### src/rtl/mono_sample_decimator.sv
// Averaging decimator for the mono audio stream. It collects non-overlapping
// windows of 2^DECIM_LOG2 samples and emits the window mean, floored, into the
// sample FIFO together with the peak magnitude seen in that window. When the
// FIFO is full at the moment a window completes, that window is dropped and
// counted.
module mono_sample_decimator #(
    parameter int DATA_WIDTH   = 32,
    parameter int SAMPLE_WIDTH = 24,
    parameter int DECIM_LOG2   = 2,
    parameter int OVF_WIDTH    = 16
) (
    input  logic                    clk,
    input  logic                    resetn,
    input  logic                    enable,
    input  logic                    in_valid,
    input  logic [DATA_WIDTH-1:0]   in_sample,
    input  logic                    fifo_full,
    output logic                    out_valid,
    output logic [DATA_WIDTH-1:0]   out_sample,
    output logic [SAMPLE_WIDTH-1:0] window_peak,
    output logic [OVF_WIDTH-1:0]    overflow_count
);

    // The accumulator needs DECIM_LOG2 guard bits so a full window of
    // extreme samples cannot wrap. With DECIM_LOG2 = 0 the counter still
    // needs one bit to be a legal vector; it simply never advances.
    localparam int ACC_W = SAMPLE_WIDTH + DECIM_LOG2;
    localparam int CNT_W = (DECIM_LOG2 > 0) ? DECIM_LOG2 : 1;

    // |v| in unsigned SAMPLE_WIDTH bits; the most negative value maps to
    // 2^(SAMPLE_WIDTH-1) exactly, which fits as an unsigned number.
    function automatic logic [SAMPLE_WIDTH-1:0] magnitude(
        input logic signed [SAMPLE_WIDTH-1:0] v
    );
        logic [SAMPLE_WIDTH-1:0] u;
        u = v;
        magnitude = u[SAMPLE_WIDTH-1] ? (~u + SAMPLE_WIDTH'(1)) : u;
    endfunction

    // Arithmetic shift floors toward minus infinity; the result always fits
    // back into the sample width because it is a mean of sample values.
    function automatic logic signed [SAMPLE_WIDTH-1:0] window_mean(
        input logic signed [ACC_W-1:0] total
    );
        window_mean = SAMPLE_WIDTH'(total >>> DECIM_LOG2);
    endfunction

    // Place a sample back at the top of the data word with zero padding.
    function automatic logic [DATA_WIDTH-1:0] justify(
        input logic signed [SAMPLE_WIDTH-1:0] v
    );
        justify = '0;
        justify[DATA_WIDTH-1 -: SAMPLE_WIDTH] = v;
    endfunction

    // Counter that sticks at all-ones instead of wrapping.
    function automatic logic [OVF_WIDTH-1:0] sat_inc(
        input logic [OVF_WIDTH-1:0] v
    );
        sat_inc = (&v) ? v : v + OVF_WIDTH'(1);
    endfunction

    logic signed [ACC_W-1:0]        acc;
    logic [CNT_W-1:0]               cnt;
    logic [SAMPLE_WIDTH-1:0]        pk;

    logic signed [SAMPLE_WIDTH-1:0] s_p0;
    logic [SAMPLE_WIDTH-1:0]        mag_p0;
    logic signed [ACC_W-1:0]        sum_p0;
    logic [SAMPLE_WIDTH-1:0]        peak_p0;
    logic                           accept_p0;
    logic                           last_p0;
    logic                           done_p0;
    logic                           unused_low;

    // ---- stage p0: sample extraction and window arithmetic (combinational)
    assign s_p0      = in_sample[DATA_WIDTH-1 -: SAMPLE_WIDTH];
    assign mag_p0    = magnitude(s_p0);
    assign sum_p0    = acc + ACC_W'(s_p0);
    assign peak_p0   = (mag_p0 > pk) ? mag_p0 : pk;
    assign accept_p0 = enable & in_valid;
    assign last_p0   = (DECIM_LOG2 == 0) ? 1'b1 : (cnt == '1);
    assign done_p0   = accept_p0 & last_p0;

    // Pad bits below the sample field carry no information.
    assign unused_low = ^in_sample;

    // Window state: accumulate, track peak, restart on completion or disable.
    always_ff @(posedge clk or negedge resetn) begin
        if (!resetn) begin
            acc <= '0;
            cnt <= '0;
            pk  <= '0;
        end else if (!enable) begin
            acc <= '0;
            cnt <= '0;
            pk  <= '0;
        end else if (in_valid) begin
            if (last_p0) begin
                acc <= '0;
                cnt <= '0;
                pk  <= '0;
            end else begin
                acc <= sum_p0;
                cnt <= cnt + CNT_W'(1);
                pk  <= peak_p0;
            end
        end
    end

    // ---- stage p1: registered emission toward the FIFO, or drop accounting
    always_ff @(posedge clk or negedge resetn) begin
        if (!resetn) begin
            out_valid      <= 1'b0;
            out_sample     <= '0;
            window_peak    <= '0;
            overflow_count <= '0;
        end else begin
            out_valid <= 1'b0;
            if (done_p0) begin
                if (!fifo_full) begin
                    out_valid   <= 1'b1;
                    out_sample  <= justify(window_mean(sum_p0));
                    window_peak <= peak_p0;
                end else begin
                    overflow_count <= sat_inc(overflow_count);
                end
            end
        end
    end

endmodule

### config.mk
export PLATFORM = asap7
export DESIGN_NAME = mono_sample_decimator
export DESIGN_NICKNAME = d
export VERILOG_FILES = /design/src/rtl/mono_sample_decimator.sv
export SDC_FILE = /design/constraint.sdc
export NUM_CORES = 1
export LEC_CHECK = 0
export BUFFER_PORTS_ARGS = -buffer_cell BUFx2_ASAP7_75t_R
export CAP_MARGIN = 20
export CORE_MARGIN = 1
export CORE_UTILIZATION = 60
export CORNER = BC
export DETAILED_ROUTE_END_ITERATION = 12
export PLACE_DENSITY = 0.92
export RECOVER_POWER = 50
export SLEW_MARGIN = 10
export SYNTH_ARGS = -nofsm -noshare
export SYNTH_HDL_FRONTEND = slang
export SYNTH_SLANG_ARGS = --single-unit
### constraint.sdc
# times in ps, capacitances in fF
create_clock -name clk -period 520 [get_ports clk]
set_input_delay 104 -clock clk [delete_from_list [all_inputs] [get_ports clk]]
set_output_delay 104 -clock clk [all_outputs]
set_load 2 [all_outputs]
### asap7_excerpts/config.mk
# Some lines of asap7/config.mk
# The design's config.mk overrides what is set with ?=.
export DONT_USE_CELLS          = *x1p*_ASAP7* *xp*_ASAP7*
export DONT_USE_CELLS          += SDF* ICG*
export IO_PLACER_H             ?= M4
export IO_PLACER_V             ?= M5
export MIN_ROUTING_LAYER       ?= M2
export MIN_CLK_ROUTING_LAYER   ?= M4
export MAX_ROUTING_LAYER       ?= M7
### asap7_excerpts/tech.lef
# Some lines of asap7/lef/asap7_tech_1x_201209.lef
LAYER M2
  TYPE ROUTING ;
  DIRECTION HORIZONTAL ;
  WIDTH 0.018 ;
  PITCH 0.045 0.036 ;
END M2
LAYER M3
  TYPE ROUTING ;
  DIRECTION VERTICAL ;
  PITCH 0.036 ;
  WIDTH 0.018 ;
END M3
LAYER M4
  TYPE ROUTING ;
  DIRECTION HORIZONTAL ;
  PITCH 0.048 ;
  WIDTH 0.024 ;
END M4
LAYER M5
  TYPE ROUTING ;
  DIRECTION VERTICAL ;
  PITCH 0.048 ;
  WIDTH 0.024 ;
END M5
LAYER M6
  TYPE ROUTING ;
  DIRECTION HORIZONTAL ;
  PITCH 0.064 ;
  WIDTH 0.032 ;
END M6
LAYER M7
  TYPE ROUTING ;
  DIRECTION VERTICAL ;
  PITCH 0.064 ;
  WIDTH 0.032 ;
  TYPE ROUTING ;
  DIRECTION VERTICAL ;
END M7
# Some lines of asap7/lef/asap7sc7p5t_28_R_1x_220121a.lef
SITE asap7sc7p5t
  CLASS CORE ;
  SIZE 0.054 BY 0.270 ;
END asap7sc7p5t
### asap7_excerpts/setRC.tcl
# Some lines of asap7/setRC.tcl
# kohm/um and fF/um, for estimates until the routed wires are extracted.
set_layer_rc -layer M2 -resistance 4.62311E-02 -capacitance 1.84542E-01
set_layer_rc -layer M3 -resistance 3.63251E-02 -capacitance 1.53955E-01
set_layer_rc -layer M4 -resistance 2.03083E-02 -capacitance 1.89434E-01
set_layer_rc -layer M5 -resistance 1.93005E-02 -capacitance 1.71593E-01
set_layer_rc -layer M6 -resistance 1.18619E-02 -capacitance 1.76146E-01
set_layer_rc -layer M7 -resistance 1.25311E-02 -capacitance 1.47030E-01
set_wire_rc -signal -resistance 3.23151E-02 -capacitance 1.73323E-01
set_wire_rc -clock -resistance 5.13971E-02 -capacitance 1.44549E-01
### asap7_excerpts/cells.lib
/* Excerpt of the cell library that the flow read, with its values unchanged. Cells: for some kinds
   of gate, the type with the most total area after synthesis (run 1). Some cells of the worst setup
   path after synthesis (run 1) are included. Delay tables are given for some arcs of that path.
   Where several tables fit an arc's edges, the slowest sets its delay; tables that set no delay on
   this path are left out. Units and nominal conditions, the same in each file, are given once.
   Everything else is left out. */
/* asap7/lib/NLDM/asap7sc7p5t_INVBUF_RVT_FF_nldm_220122.lib.gz */
library (asap7sc7p5t_INVBUF_RVT_FF_nldm_211120) {
  delay_model : table_lookup;
  capacitive_load_unit (1,ff);
  leakage_power_unit : "1pW";
  time_unit : "1ps";
  voltage_unit : "1V";
  input_threshold_pct_fall : 50;
  input_threshold_pct_rise : 50;
  nom_temperature : 0;
  nom_voltage : 0.77;
  output_threshold_pct_fall : 50;
  output_threshold_pct_rise : 50;
  slew_lower_threshold_pct_fall : 10;
  slew_lower_threshold_pct_rise : 10;
  slew_upper_threshold_pct_fall : 90;
  slew_upper_threshold_pct_rise : 90;
  operating_conditions (PVT_0P77V_0C) {
    process : 1;
    temperature : 0;
    voltage : 0.77;
  }
  lu_table_template (delay_template_7x7_x1) {
    variable_1 : input_net_transition;
    variable_2 : total_output_net_capacitance;
  }
  cell (BUFx3_ASAP7_75t_R) {
    area : 0.08748;
    pin (Y) {
      direction : output;
      function : "A";
      timing () {
        related_pin : "A";
        timing_sense : positive_unate;
        timing_type : combinational;
        cell_fall (delay_template_7x7_x1) {
          index_1 ("5, 10, 20, 40, 80, 160, 320");
          index_2 ("1.44, 2.88, 5.76, 11.52, 23.04, 46.08, 92.16");
          values ( \
            "12.1753, 13.7857, 16.5021, 21.2998, 30.376, 48.2728, 83.9723", \
            "13.7892, 15.4008, 18.1104, 22.91, 31.9999, 49.9048, 85.5989", \
            "16.8735, 18.4813, 21.196, 26.0084, 35.091, 52.977, 88.6855", \
            "21.4569, 23.1935, 26.0286, 30.9357, 40.0614, 57.9568, 93.6266", \
            "27.9178, 29.7985, 32.795, 37.8172, 47.0131, 64.9496, 100.498", \
            "36.7644, 38.8452, 42.1467, 47.4446, 56.6964, 74.5096, 110.114", \
            "49.6091, 51.953, 55.6697, 61.3955, 71.0156, 88.8578, 124.479" \
          );
        }
      }
    }
    pin (A) {
      direction : input;
      capacitance : 0.693513;
    }
  }
  cell (INVx1_ASAP7_75t_R) {
    area : 0.04374;
    leakage_power () {
      value : 32.6162;
    }
    pin (Y) {
      direction : output;
      function : "!A";
    }
    pin (A) {
      direction : input;
      capacitance : 0.683716;
    }
  }
}
/* asap7/lib/NLDM/asap7sc7p5t_OA_RVT_FF_nldm_211120.lib.gz */
library (asap7sc7p5t_OA_RVT_FF_nldm_211120) {
  lu_table_template (delay_template_7x7_x1) {
    variable_1 : input_net_transition;
    variable_2 : total_output_net_capacitance;
  }
  cell (OAI22x1_ASAP7_75t_R) {
    area : 0.1458;
    leakage_power () {
      value : 120.078;
    }
    pin (Y) {
      direction : output;
      function : "(!A1 * !A2) + (!B1 * !B2)";
      timing () {
        related_pin : "A2";
        timing_sense : negative_unate;
        timing_type : combinational;
        when : "(!A1 * B1 * !B2)";
        cell_rise (delay_template_7x7_x1) {
          index_1 ("5, 10, 20, 40, 80, 160, 320");
          index_2 ("0.72, 1.44, 2.88, 5.76, 11.52, 23.04, 46.08");
          values ( \
            "7.37421, 9.38994, 13.2376, 20.7513, 35.47, 64.6304, 122.882", \
            "8.87031, 10.8412, 14.685, 22.2502, 36.9706, 66.1247, 124.354", \
            "11.1002, 13.6362, 17.8157, 25.283, 40.0352, 69.1907, 127.429", \
            "14.253, 17.5424, 22.951, 31.5837, 46.4873, 75.6127, 133.583", \
            "18.7911, 22.9793, 29.9468, 41.3655, 59.1375, 88.2907, 146.204", \
            "25.7618, 30.9559, 39.7379, 54.5171, 77.4222, 113.722, 172.232", \
            "36.1293, 42.7219, 54.0569, 72.8245, 103.007, 149.811, 223.638" \
          );
        }
      }
    }
    pin (A1) {
      direction : input;
      capacitance : 1.19764;
    }
    pin (A2) {
      direction : input;
      capacitance : 1.33519;
    }
    pin (B1) {
      direction : input;
      capacitance : 1.10439;
    }
    pin (B2) {
      direction : input;
      capacitance : 1.24926;
    }
  }
}
/* asap7/lib/NLDM/asap7sc7p5t_SIMPLE_RVT_FF_nldm_211120.lib.gz */
library (asap7sc7p5t_SIMPLE_RVT_FF_nldm_250407) {
  lu_table_template (delay_template_7x7) {
    variable_1 : input_net_transition;
    variable_2 : total_output_net_capacitance;
  }
  cell (AND2x2_ASAP7_75t_R) {
    area : 0.08748;
    cell_leakage_power : 91.3895;
    leakage_power () {
      value : 91.3895;
    }
    pin (Y) {
      direction : output;
      function : "(A * B)";
    }
    pin (A) {
      direction : input;
      capacitance : 0.565527;
    }
    pin (B) {
      direction : input;
      capacitance : 0.577011;
    }
  }
  cell (OR4x2_ASAP7_75t_R) {
    area : 0.11664;
    pin (Y) {
      direction : output;
      function : "(A) + (B) + (C) + (D)";
      timing () {
        related_pin : "C";
        timing_sense : positive_unate;
        timing_type : combinational;
        cell_fall (delay_template_7x7) {
          index_1 ("5, 10, 20, 40, 80, 160, 320");
          index_2 ("1.44, 2.88, 5.76, 11.52, 23.04, 46.08, 92.16");
          values ( \
            "31.1404, 34.4198, 39.6615, 48.251, 63.0678, 90.5529, 144.235", \
            "32.0426, 35.3186, 40.5636, 49.1541, 63.989, 91.433, 145.147", \
            "33.772, 37.0467, 42.2917, 50.8846, 65.7045, 93.1941, 146.891", \
            "37.1491, 40.4303, 45.6838, 54.2735, 69.1358, 96.5985, 150.297", \
            "42.4906, 45.891, 51.3268, 60.1022, 75.159, 102.717, 156.422", \
            "51.7701, 55.3121, 60.8943, 69.8834, 85.1029, 112.961, 166.775", \
            "67.8466, 71.6508, 77.6112, 86.9934, 102.537, 130.508, 184.479" \
          );
        }
      }
    }
    pin (A) {
      direction : input;
      capacitance : 0.656953;
    }
    pin (B) {
      direction : input;
      capacitance : 0.61397;
    }
    pin (C) {
      direction : input;
      capacitance : 0.611683;
    }
    pin (D) {
      direction : input;
      capacitance : 0.629715;
    }
  }
  cell (XNOR2x2_ASAP7_75t_R) {
    area : 0.16038;
    cell_leakage_power : 154.365;
    leakage_power () {
      value : 154.365;
    }
    pin (Y) {
      direction : output;
      function : "(A * B) + (!A * !B)";
    }
    pin (A) {
      direction : input;
      capacitance : 1.08224;
    }
    pin (B) {
      direction : input;
      capacitance : 1.01434;
    }
  }
}
/* asap7/lib/NLDM/asap7sc7p5t_SEQ_RVT_FF_nldm_220123.lib */
library (asap7sc7p5t_SEQ_RVT_FF_nldm_220123) {
  cell (DFFASRHQNx1_ASAP7_75t_R) {
    area : 0.37908;
    leakage_power () {
      value : 190.671;
    }
    pin (QN) {
      direction : output;
      function : "IQN";
    }
    pin (CLK) {
      direction : input;
      capacitance : 0.503152;
    }
    pin (D) {
      direction : input;
      capacitance : 0.623429;
    }
    pin (RESETN) {
      direction : input;
      capacitance : 0.802909;
    }
    pin (SETN) {
      direction : input;
      capacitance : 1.16446;
    }
    ff (IQN,IQNN) {
      clear : "!SETN";
      clocked_on : "CLK";
      next_state : "!D";
      preset : "!RESETN";
    }
  }
}
---- Word-level counts from Yosys, hierarchy flattened ----
Cells that the tools add are included.
operators by class
  $add $sub $neg .......................... 4
  $lt $le $gt $ge ......................... 1
  equal/unequal tests ..................... 2
  multiplexer cells ....................... 13
  bitwise gates (word level) .............. 5
  reductions and logical operators ........ 3
operators by type and width
  operator                                                         number
  24-bit 2-to-1 mux                                                5
  26-bit 2-to-1 mux                                                3
  26-bit by 24-bit adder with 26-bit output                        1
  24-bit by 1-bit adder with 24-bit output, second input constant  1
  24-bit greater-than comparator                                   1
  24-bit inverter                                                  1
  16-bit by 1-bit adder with 16-bit output, second input constant  1
  16-bit AND reduction                                             1
  2-bit 2-to-1 mux                                                 3
  3-bit AND reduction                                              1
  2-bit by 1-bit adder with 2-bit output, second input constant    1
  1-bit bitwise AND                                                2
  2-bit == test, second input constant                             1
  1-bit 2-to-1 mux                                                 2
  2-bit by 1-bit != test with 1-bit output, second input constant  1
  1-bit inverter                                                   2
  2-bit AND reduction                                              1
word-level totals
  bits in registers ....................... 117
  bits of input ports ..................... 37

---- Logic depth before layout (Yosys ltp) ----
Gate-level depths: netlist (run 1).
  depth after elaboration ................. 8
  gate-level depth with buffers ........... 16
  depth with buffers taken out ............ 11

---- Worst setup path after synthesis (run 1) ----
No wires, ideal clock.
  path type ............................... input to register
  start ................................... input port in_sample[8]
  end ..................................... register pk[10]
  library setup time ...................... 15.7 ps
  arrival ................................. 432.2 ps
  required time ........................... 504.3 ps
  setup slack ............................. 72.1 ps
  cell stages on the path ................. 15
  cells stage by stage .................... BUFx3 OR4x1 BUFx2 OR3x1 BUFx6f OR4x2 XNOR2x1 AND5x1 AND5x2 AO31x2 NOR3x1 OR3x1 BUFx3 BUFx3 OAI22x1
on the way
  cells in the longest elaborated chain, start to end .. 8
ends and longest elaborated chain
  item                                      RTL line  RTL
  start, declared                           16        input logic [DATA_WIDTH-1:0] in_sample,
  24-bit inverter                           37        magnitude = u[SAMPLE_WIDTH-1] ? (~u + SAMPLE_WIDTH'(1)) : u;
  24-bit by 1-bit adder with 24-bit output  37
  24-bit 2-to-1 mux (*)                     37
  24-bit greater-than comparator            80        assign peak_p0 = (mag_p0 > pk) ? mag_p0 : pk;
  24-bit 2-to-1 mux (*)                     80
  24-bit 2-to-1 mux (*)                     99        if (last_p0) begin
  24-bit 2-to-1 mux (*)                     98        end else if (in_valid) begin
  24-bit 2-to-1 mux (*)                     94        end else if (!enable) begin
  end signal, assigned                      106       pk <= peak_p0;
  end, declared                             65        logic [SAMPLE_WIDTH-1:0] pk;
Mark *: on every way between the ends. The rest lies on a longest branch, timed or not. The select of a mux whose other input is x is not followed.
A chain may end at the register's enable or synchronous reset.

---- Worst setup path in the final report (run 1) ----
  start ................................... input port in_sample[10]
  end ..................................... register window_peak[17]
on the way
  cells in the longest elaborated chain, start to end .. 5
ends and longest elaborated chain
  item                                      RTL line  RTL
  24-bit inverter                           37
  24-bit by 1-bit adder with 24-bit output  37
  24-bit 2-to-1 mux (*)                     37
  24-bit greater-than comparator            80
  24-bit 2-to-1 mux (*)                     80
  end signal, assigned                      124       window_peak <= peak_p0;
  end, declared                             20        output logic [SAMPLE_WIDTH-1:0] window_peak,
Mark *: on every way between the ends. The rest lies on a longest branch, timed or not.

---- The excerpt's cells in the synthesized netlist (run 1) ----
cells by type
  library cell                   number  area (µm²)
  DFFASRHQNx1                    117     44.352
  XNOR2x2                        85      13.632
  INVx1                          135     5.905
  OAI22x1                        36      5.249
  AND2x2                         55      4.811
  BUFx3                          10      0.875
  OR4x2                          1       0.117
  types not in the excerpt (39)  480     52.021
  total                          919     126.963

---- Worst setup path after synthesis (run 1), arc by arc ----
No wires, ideal clock.
launch
  path type ............................... input to register
  arrival at the input port ............... 104.0 ps
arc by arc
  library cell  pins     edge in and out  input slew (ps)  fanout  load (fF)  arc delay (ps)
  BUFx3         A -> Y   fall -> fall     0.0              9       5.93       15.0
  OR4x1         C -> Y   fall -> fall     13.0             1       0.58       25.9
  BUFx2         A -> Y   fall -> fall     9.2              8       5.99       21.0
  OR3x1         A -> Y   fall -> fall     17.8             1       1.33       23.6
  BUFx6f        A -> Y   fall -> fall     11.6             10      7.44       16.3
  OR4x2         C -> Y   fall -> fall     9.8              4       4.79       38.8
  XNOR2x1       B -> Y   fall -> rise     20.8             2       1.13       11.9
  AND5x1        A -> Y   rise -> rise     18.8             2       1.72       30.9
  AND5x2        A -> Y   rise -> rise     18.0             3       3.27       28.3
  AO31x2        A1 -> Y  rise -> rise     17.5             2       1.93       19.5
  NOR3x1        C -> Y   rise -> fall     11.2             6       3.64       18.6
  OR3x1         B -> Y   fall -> fall     26.7             1       0.69       23.6
  BUFx3         A -> Y   fall -> fall     8.7              5       6.03       17.9
  BUFx3         A -> Y   fall -> fall     13.2             10      13.34      25.3
  OAI22x1       A2 -> Y  fall -> rise     25.0             1       0.62       11.5
at the end point
  arrival ................................. 432.2 ps
  required time ........................... 504.3 ps
  setup slack ............................. 72.1 ps

==> qor.txt, run 1 <==
status: complete, no violations
synthesis-stage register bit count: 117
via/cell ratio: 7.35
Crit. End Element: flip-flop
total gr overflow: 0
Max Cap Violations: 0
All-Layer GR Usage: 10.8%
# fillers: 957
crit start category: input pin
Rows: 53
fin area: 143 sq um
synth cell count leaders: 135 x INVx1, 117 x DFFASRHQNx1, 85 x XNOR2x2
post-synthesis sequential area ratio: 34.9%
clock buffer depth: 2
worst hold margin: 39.6 ps
worst skew pair latency: 62 ps
register area: 44.4 sq um
die extent in x: 16.5 um
Finished Layout Cells: 1224
DRT iter0 DRCs: 198
largest net degree at the start of global routing: 59
DR pass1 iterations: 4
post-synth top area cell: DFFASRHQNx1
synthesized area: 127 sq um
Starting Density: 61.3%
Period Utilization, post-route: 82.5%
asr flop ratio synth: 100%
sw power: 0.462 mW
R2R Path Start: pk[21]
Compound-Gate Fraction of Synth Area: 22.1%
CP Cell Sequence: BUFx2 > OR4x1 > BUFx3 > OR4x1 > AOI221x1 > XNOR2x2 > AND5x1 > AND5x2 > AO31x2 > OR3x2 > BUFx3 > NOR2x1 > AO21x1 > AOI211x1
Clock Power Share: 31.4%
FF-to-FF End: pk[16]
Slew Viols, Final: 0
Cells after Synth: 919
Hold Buf Count CTS: 0
postcts setup bufs: 0
# DRC: 0
Distinct cells, synth: 46
core box area: 207 sq um
WL per Instance: 2.00 um
master of the slowest instance on the critical path: OR4x1
Sw Share: 36.0%
R2R setup slack: 183 ps
largest family of logic cells by synthesized area: compound AO/OA/AOI/OAI gates
critical path's top delay family: simple AND/OR/NAND/NOR gates
io pins: 110
top-count cell post-synth: INVx1
chip height: 16.5 um
YS warnings: 1
logic gate share of total power: 39.4%
vias in the first global route: 8187
Total Wirelength: 2450 um
worst-margin pin slew: 242 ps
crit-path max cell delay: 47 ps
CTS Sinks: 117
min Tclk post-route: 429 ps
first-pass GRT wire length: 3940 um
H-tree depth: 4
post-synthesis xor/xnor area fraction: 11.5%
hold path start: window_peak[23]
Setup Skew: 3.63 ps
Core Util, Final: 69.3%
Leakage: 80.1 nW
crit path max fanout: 20
RSZ-0062 raised after global routing: no
placed cells: 1192
fraction of the mapped netlist area in adder cells: 2.69%
Top FF cell, synth: DFFASRHQNx1
ant diodes: 0
via count: 9000
Hold Path Depth: 1
PwrDens: 8930 mW/mm^2
ranking of synthesized cells by area: DFFASRHQNx1 35%, XNOR2x2 11%, INVx1 4.7%, OAI22x1 4.1%, AND2x2 3.8%
worst vdd ir: 0.00284 V
final hold violation count: 0
fmax: 2330 MHz
CP required: 563 ps
Critical Path AT: 472 ps
Cell Int Power: 0.820 mW
sequential share of power: 29.2%
WS Path Type: input pin to flip-flop
Final GP Congestion: 0.579
share of post-route cells with drive strength above 1: 34.9%
TritonCTS buffer count: 17
DIE AREA: 274 sq um
WP buf/inv: 3
Post-DP HPWL: 1820 um
Area Overhead vs Synth: 13.0%
area taken by multi-input logic gates: 71.3 sq um
share of the synthesized area in the top cell type: 34.9%
Hold Path Sink: window_peak[23]
nets: 1142
placed inst area: 138 sq um
relative slew slack: 24.5%
Root Driver: BUFx4
Post-DRT Antenna Nets: 0
# resized after CTS: 0
Simple-Gate Fraction of Synth Area: 19.9%
min-delay worst type: flip-flop to flip-flop
setup_tns: 0 ps
Synth Area per Inst: 0.138 sq um
Clock transition at path regs: 11 ps
reg2reg path depth: 11
PortBufs: 93
TritonCTS clock tree: done
Setup Viol. Count Final: 0
==> worst reg2reg max path: stages (launching register included) <==
cell and delay [ps]:
DFFASRHQNx1 57, INVx1 26, AND3x1 28, AOI221x1 15, AND3x1 18, AND5x1 21
AND5x2 21, OA21x2 18, OR3x2 30, AND2x4 21, OA21x2 41, OAI22x1 25
==> worst max-delay path by stage <==
stage	cells after the start	startpoint	slack (ps)	endpoint
2_1_floorplan	15	in_sample[8]	72	pk[10]
4_1_cts	14	in_sample[8]	99	window_peak[15]
3_5_place_dp	14	in_sample[8]	41	window_peak[17]
3_3_place_gp	12	in_sample[18]	45	pk[22]
6_report	14	in_sample[10]	91	window_peak[17]
5_1_grt	14	in_sample[10]	88	window_peak[17]
==> power by group through the flow <==
stage	combinational, mW	clock [mW]	sequential [mW]
final	0.505	0.402	0.375
after global routing	0.525	0.416	0.378
after CTS	0.505	0.403	0.375
after detailed placement	0.501	0	0.380
after global placement	0.495	0	0.379
after floorplan	0.431	0	0.374
==> cell families after synthesis <==
group,after synthesis
simple gates,271
other cells,2
compound gates,213
xor+xnor,91
fa+ha+maj,26
flops,117
buf+inv,199
==> cells in the final DEF (no fill, tap or decap), drive strengths merged, types with 29 or more instances in the layout <==
cell type and count:
OAI22 36, DFFASRHQN 117, NOR2 44, TIEHI 117, INV 146, OR3 34, BUF 129, AND3 29
NAND2 47, XNOR2 86, AO21 55, AND2 56
==> metrics by stage <==
stage,power [mW],setup WS (ps)
6_report,1.28,90.9
5_1_grt,1.32,87.6
4_1_cts,1.28,99.4
3_5_place_dp,0.881,40.6
3_3_place_gp,0.874,45.2
2_1_floorplan,0.805,72.1
==> state kept, by name (all words and copies together) (netlist names) <==
register / count
acc: 26
cnt: 2
out_sample: 24
out_valid: 1
overflow_count: 16
pk: 24
window_peak: 24
==> layout make-up <==
| class | count | share of cell area [%] |
|---|---|---|
| flip-flops and latches | 117 | 30.9 |
| well taps | 106 | 2.15 |
| repair buffers | 108 | 5.66 |
| clock inverters | 11 | 0.732 |
| multi-input cells | 601 | 49.7 |
| clock buffers | 21 | 2.92 |
| inverters | 135 | 4.12 |
| tie cells | 125 | 3.81 |
==> metal layers <==
metal	up-vias	wire, um	GRT usage (%)
M7	-	0	0
M6	0	2	0
M4	90	288	3.31
M1	3350	-	-
M5	4	78	2.94
M3	667	1220	21.8
M2	4889	860	24.8
Note: power is estimated with default switching activity, not from simulation.
==> run 2: changes to the inputs <==
==> constraint.sdc (replaced) <==
# times in ps, capacitances in fF
create_clock -name clk -period 400 [get_ports clk]
set_input_delay 80 -clock clk [delete_from_list [all_inputs] [get_ports clk]]
set_output_delay 80 -clock clk [all_outputs]
set_load 2 [all_outputs]
==> run 2 against run 1 <==
Against the previous run: the run now ends with capacitance limit, slew limit unresolved; global-route usage rose by 0.24 points; design area rose by 3.6%; count of clock-buffer cells in the layout rose by 1; combinational power rose by 36%; worst hold slack improved by 0.35 ps; clock skew barely moved; critical path depth did not move; final cell count rose by 4.5%; routed wire length rose by 2.6%; utilization rose by 2.5 points; via count rose by 1.4%; register-to-register slack got worse by 110 ps; critical endpoint is now window_peak[15]; largest cell class unchanged.
==> qor.txt, run 2 (synthesis gave the netlist of run 1 again) <==
status: finished, violations left
failing checks: capacitance limit, slew limit
H-tree depth: 4 (unchanged)
Period Utilization, post-route: 89.1%
Total Wirelength: 2520 um (+2.6%)
power consumption: 1.68 mW (+31%)
crit path max fanout: 16 (-20%)
Crit. End Element: flip-flop
Clock transition at path regs: 11 ps (about the same)
WS Path Type: input pin to flip-flop
worst hold margin: 40.0 ps (+0.347 ps)
Area Overhead vs Synth: 17.1%
clock buffer depth: 2 (unchanged)
min-delay worst type: flip-flop to flip-flop
R2R setup slack: 73 ps (-109 ps)
chip height: 16.5 um (unchanged)
Starting Density: 61.3% (unchanged)
min Tclk post-route: 357 ps
WL per Instance: 1.97 um (-1.8%)
Post-DP HPWL: 1870 um (+2.9%)
# resized after CTS: 0 (unchanged)
Setup Skew: 3.66 ps (+0.0282 ps)
CTS Sinks: 117 (unchanged)
DR pass1 iterations: 4 (unchanged)
Max Cap Violations: 1 (+1)
FF-to-FF End: window_peak[15]
setup_tns: 0 ps (unchanged)
crit start category: input pin
worst vdd ir: 0.00444 V (+56%)
worst-margin pin slew: 409 ps (+168 ps)
largest register by flop count: acc
ant diodes: 0 (unchanged)
share of post-route cells with drive strength above 1: 38.1% (+3.2 points)
most frequent cells in the layout: 134 x INVx1, 117 x DFFASRHQNx1, 117 x TIEHIx1
placed cells: 1247 (+4.6%)
worst skew pair latency: 62 ps (about the same)
fmax: 2800 MHz
via count: 9129 (+1.4%)
Slew Viols, Final: 118 (+118)
total gr overflow: 0 (unchanged)
pre-CTS WS: -5.51 ps (-46.1 ps)
core box area: 207 sq um (unchanged)
Critical Path AT: 399 ps (-73 ps)
DRT iter0 DRCs: 235 (+19%)
Setup Viol. Count Final: 0 (unchanged)
worst setup margin: 43.4 ps (-47.5 ps)
# fillers: 924 (-3.4%)
vias in the first global route: 8322 (+1.6%)
# DRC: 0 (unchanged)
largest net degree at the start of global routing: 118 (+100%)
hold path start: window_peak[23]
CP required: 442 ps (-120 ps)
via/cell ratio: 7.14 (-2.9%)
Rows: 53 (unchanged)
relative slew slack: -27.9% (-52 points)
postcts setup bufs: 0 (unchanged)
RSZ-0062 raised after global routing: no
TritonCTS buffer count: 17 (unchanged)
Root Driver: BUFx4
nets: 1197 (+4.8%)
PortBufs: 93 (unchanged)
Hold Path Sink: window_peak[23]
Finished Layout Cells: 1279 (+4.5%)
Post-DRT Antenna Nets: 0 (unchanged)
die extent in x: 16.5 um (unchanged)
Hold Path Depth: 1 (unchanged)
TritonCTS clock tree: done
R2R Path Start: pk[21]
Hold Buf Count CTS: 0 (unchanged)
PwrDens: 11300 mW/mm^2 (+27%)
DIE AREA: 274 sq um (unchanged)
All-Layer GR Usage: 11.0% (+0.24 points)
Final GP Congestion: 0.584 (+1.0%)
io pins: 110 (unchanged)
first-pass GRT wire length: 4050 um (+2.8%)
commonest non-fill, non-tap cell in the layout: INVx1
reg2reg path depth: 12 (+1)
Leakage: 85.5 nW (+6.7%)
final hold violation count: 0 (unchanged)
max FFs per register: 26 (unchanged)
-- run 2: cell count changes in the layout (fill, tap and decap cells not counted) --
cell / previous run / this run
AO21x1: 55 / 54
AO21x2: 0 / 1
BUFx12: 2 / 3
BUFx2: 95 / 99
BUFx3: 12 / 56
BUFx6f: 1 / 10
BUFx8: 2 / 0
INVx1: 135 / 134
INVx2: 0 / 1
INVx3: 2 / 3
INVx4: 1 / 6
INVx5: 8 / 1
-- run 2: worst max path at each step --
stage	from	end	slack, ps	depth (start not counted)
2_1_floorplan	in_sample[15]	pk[10]	-15	15
3_3_place_gp	in_sample[15]	window_peak[15]	-3	13
3_5_place_dp	in_sample[15]	pk[3]	-6	14
4_1_cts	in_sample[15]	window_peak[15]	51	14
5_1_grt	in_sample[15]	window_peak[15]	39	14
6_report	in_sample[15]	window_peak[15]	43	14
-- run 2: area by class of cell --
type	instances	area, sq um	share of cell area, %
Multi-Input combinational cell	601	71.3	48.0
Tap cell	106	3.09	2.08
Clock buffer	22	4.21	2.83
Sequential cell	117	44.4	29.8
Clock inverter	10	0.846	0.569
Inverter	135	5.92	3.98
Tie cell	125	5.47	3.68
Timing Repair Buffer	163	13.4	9.03
-- run 2: layer usage --
metal | vias up | global-route usage, % | routed length [um]
M1 | 3460 | - | -
M2 | 4975 | 25.6 | 879
M3 | 623 | 22.9 | 1300
M4 | 71 | 2.83 | 282
M5 | 0 | 2.52 | 60
M6 | 0 | 0 | 0
M7 | - | 0 | 0
-- run 2: worst max-delay path, cell delays in order --
cell and delay [ps]:
BUFx2 12, OR5x1 38, BUFx3 21, OR4x1 29, OA21x2 22, XNOR2x2 21, AND5x1 33, AND5x2 30
BUFx3 16, NAND3x1 13, BUFx3 27, AND4x1 21, AO21x1 17, AOI221x1 10
-- run 2: power by group --
part	total, mW	switching [mW]	internal [mW]
Clock	0.508	0.202	0.306
Sequential	0.489	0.0617	0.428
Combinational	0.685	0.334	0.351
Total	1.68	0.598	1.08
-- run 2: stage by stage --
step	util, %	cell area (sq um)
final	71.8	149
after global routing	71.8	149
after CTS	71.8	149
after detailed placement	69.4	144
after global placement	69.4	144
after floorplan	-	133
==> run 3: changes to the inputs <==
--- a/config.mk
+++ b/config.mk
@@ -5,6 +5,7 @@
 export SDC_FILE = /design/constraint.sdc
 export NUM_CORES = 1
 export LEC_CHECK = 0
+export ABC_CLOCK_PERIOD_IN_PS = 400
 export BUFFER_PORTS_ARGS = -buffer_cell BUFx2_ASAP7_75t_R
 export CAP_MARGIN = 20
 export CORE_MARGIN = 1
==> constraint.sdc (replaced) <==
# times in ps, capacitances in fF
create_clock -name clk -period 400 [get_ports clk]
set_input_delay 80 -clock clk [delete_from_list [all_inputs] [get_ports clk]]
set_output_delay 80 -clock clk [all_outputs]
set_load 10 [all_outputs]
==> run 3 against run 2 <==
Against the previous run: the run still ends with capacitance limit, slew limit unresolved; final cell count unchanged; worst hold slack about the same; flip-flop and latch count unchanged; non-clock buffer count is the same; sequential power is essentially flat.
==> qor.txt, run 3 (synthesis gave the netlist of run 1 again) <==
chip height: 16.5 um (unchanged)
io pins: 110 (unchanged)
Post-DRT Antenna Nets: 0 (unchanged)
setup_tns: 0 ps (unchanged)
master of the slowest instance on the critical path: OR3x1
H-tree depth: 4 (unchanged)
Max Cap Violations: 1 (unchanged)
via count: 9099 (-0.33%)
largest net degree at the start of global routing: 118 (unchanged)
nets: 1197 (unchanged)
worst setup margin: 43.1 ps (-0.320 ps)
fmax: 2800 MHz (about the same)
Area Overhead vs Synth: 17.0% (about the same)
die extent in x: 16.5 um (unchanged)
placed cells: 1247 (unchanged)
Total Wirelength: 2510 um (-0.20%)
CP startpoint: in_sample[15]
# resized after CTS: 0 (unchanged)
Critical Path AT: 399 ps (about the same)
most frequent cells in the layout: 134 x INVx1, 117 x DFFASRHQNx1, 117 x TIEHIx1
power consumption: 1.80 mW (+7.0%)
Rows: 53 (unchanged)
WL per Instance: 1.96 um (-0.20%)
most used cell, CP: BUFx3
# DRC: 0 (unchanged)
relative slew slack: -29.2% (-1.2 points)
ant diodes: 0 (unchanged)
Clock transition at path regs: 11 ps (about the same)
placed inst area: 144 sq um (unchanged)
Post-DP HPWL: 1870 um (unchanged)
Final GP Congestion: 0.584 (unchanged)
share of post-route cells with drive strength above 1: 38.0% (-0.085 points)
Leakage: 85.2 nW (-0.28%)
DRT iter0 DRCs: 235 (unchanged)
vias in the first global route: 8322 (unchanged)
hold path start: window_peak[23]
crit start category: input pin
worst skew pair latency: 62 ps (about the same)
final hold violation count: 0 (unchanged)
TritonCTS buffer count: 17 (unchanged)
Root Driver: BUFx4
worst-margin pin slew: 413 ps (+3.89 ps)
Slew Viols, Final: 118 (unchanged)
first-pass GRT wire length: 4050 um (unchanged)
DR pass1 iterations: 4 (unchanged)
TritonCTS clock tree: done
PortBufs: 93 (unchanged)
DIE AREA: 274 sq um (unchanged)
RSZ-0062 raised after global routing: no
Setup Viol. Count Final: 0 (unchanged)
crit path max fanout: 16 (unchanged)
Hold Buf Count CTS: 0 (unchanged)
Starting Density: 61.3% (unchanged)
worst hold margin: 40.0 ps (+0.00170 ps)
max FFs per register: 26 (unchanged)
Period Utilization, post-route: 89.2% (about the same)
status: finished, violations left
Core Util, Final: 71.7% (about the same)
core box area: 207 sq um (unchanged)
All-Layer GR Usage: 11.0% (unchanged)
min-delay worst type: flip-flop to flip-flop
crit-path max cell delay: 40 ps (+2 ps)
Finished Layout Cells: 1279 (unchanged)
Setup Skew: 3.49 ps (-0.170 ps)
min Tclk post-route: 357 ps (+0.320 ps)
failing checks: capacitance limit, slew limit
CTS Sinks: 117 (unchanged)
worst vdd ir: 0.00453 V (+2.1%)
largest register by flop count: acc
postcts setup bufs: 0 (unchanged)
Crit. End Element: flip-flop
R2R Path Start: pk[21]
CP required: 443 ps (about the same)
clock buffer depth: 2 (unchanged)
CP Cell Sequence: BUFx2 > OR5x1 > OR3x1 > BUFx3 > NAND2x1 > AND3x1 > AND5x1 > AND5x2 > BUFx3 > NAND3x1 > BUFx3 > AND4x1 > AO21x1 > AOI221x1
commonest non-fill, non-tap cell in the layout: INVx1
fin area: 149 sq um (about the same)
WS Path Type: input pin to flip-flop
PwrDens: 12100 mW/mm^2 (+7.1%)
pre-CTS WS: -5.51 ps (unchanged)
via/cell ratio: 7.11 (-0.33%)
total gr overflow: 0 (unchanged)
[run 3: changes by cell type in the layout (fill, tap and decap cells not counted)]
cell and delta:
BUFx2 +2, BUFx3 -1, OR4x2 -1, OR4x1 +1, BUFx6f -1
[run 3: worst paths after layout]
kind,to,slack [ps],cells past startpoint
hold / removal,window_peak[23],40,1
max in group asynchronous,acc[16],208,2
hold reg to reg,window_peak[23],40,1
min in group asynchronous,overflow_count[1],98,2
setup / recovery,window_peak[15],43,14
setup reg to reg,window_peak[15],73,12
[run 3: cell type report]
cell class                      instances  area, sq um
Sequential cell                       117         44.4
Tie cell                              125         5.47
Timing Repair Buffer                  163         13.3
Clock buffer                           22         4.21
Fill cell                             926         58.5
Tap cell                              106         3.09
Multi-Input combinational cell        601         71.3
Clock inverter                         10        0.846
Inverter                              135         5.92
[run 3: report_power, final]
| group | internal (mW) | switching (mW) | leakage [nW] |
|---|---|---|---|
| combinational | 0.352 | 0.450 | 67.7 |
| sequential | 0.428 | 0.0617 | 13.0 |
| clock | 0.306 | 0.202 | 4.60 |
[run 3: critical path: cells and delay by family]
kind            cells  cell delay [ps]
buf+inv             4               78
compound gates      2               27
simple gates        8              203
[run 3: per-layer routing]
metal  routed length (um)  GRT usage (%)
M4                    287           2.83
M6                      0              0
M7                      0              0
M3                   1290           22.9
M2                    874           25.6
M5                     59           2.52
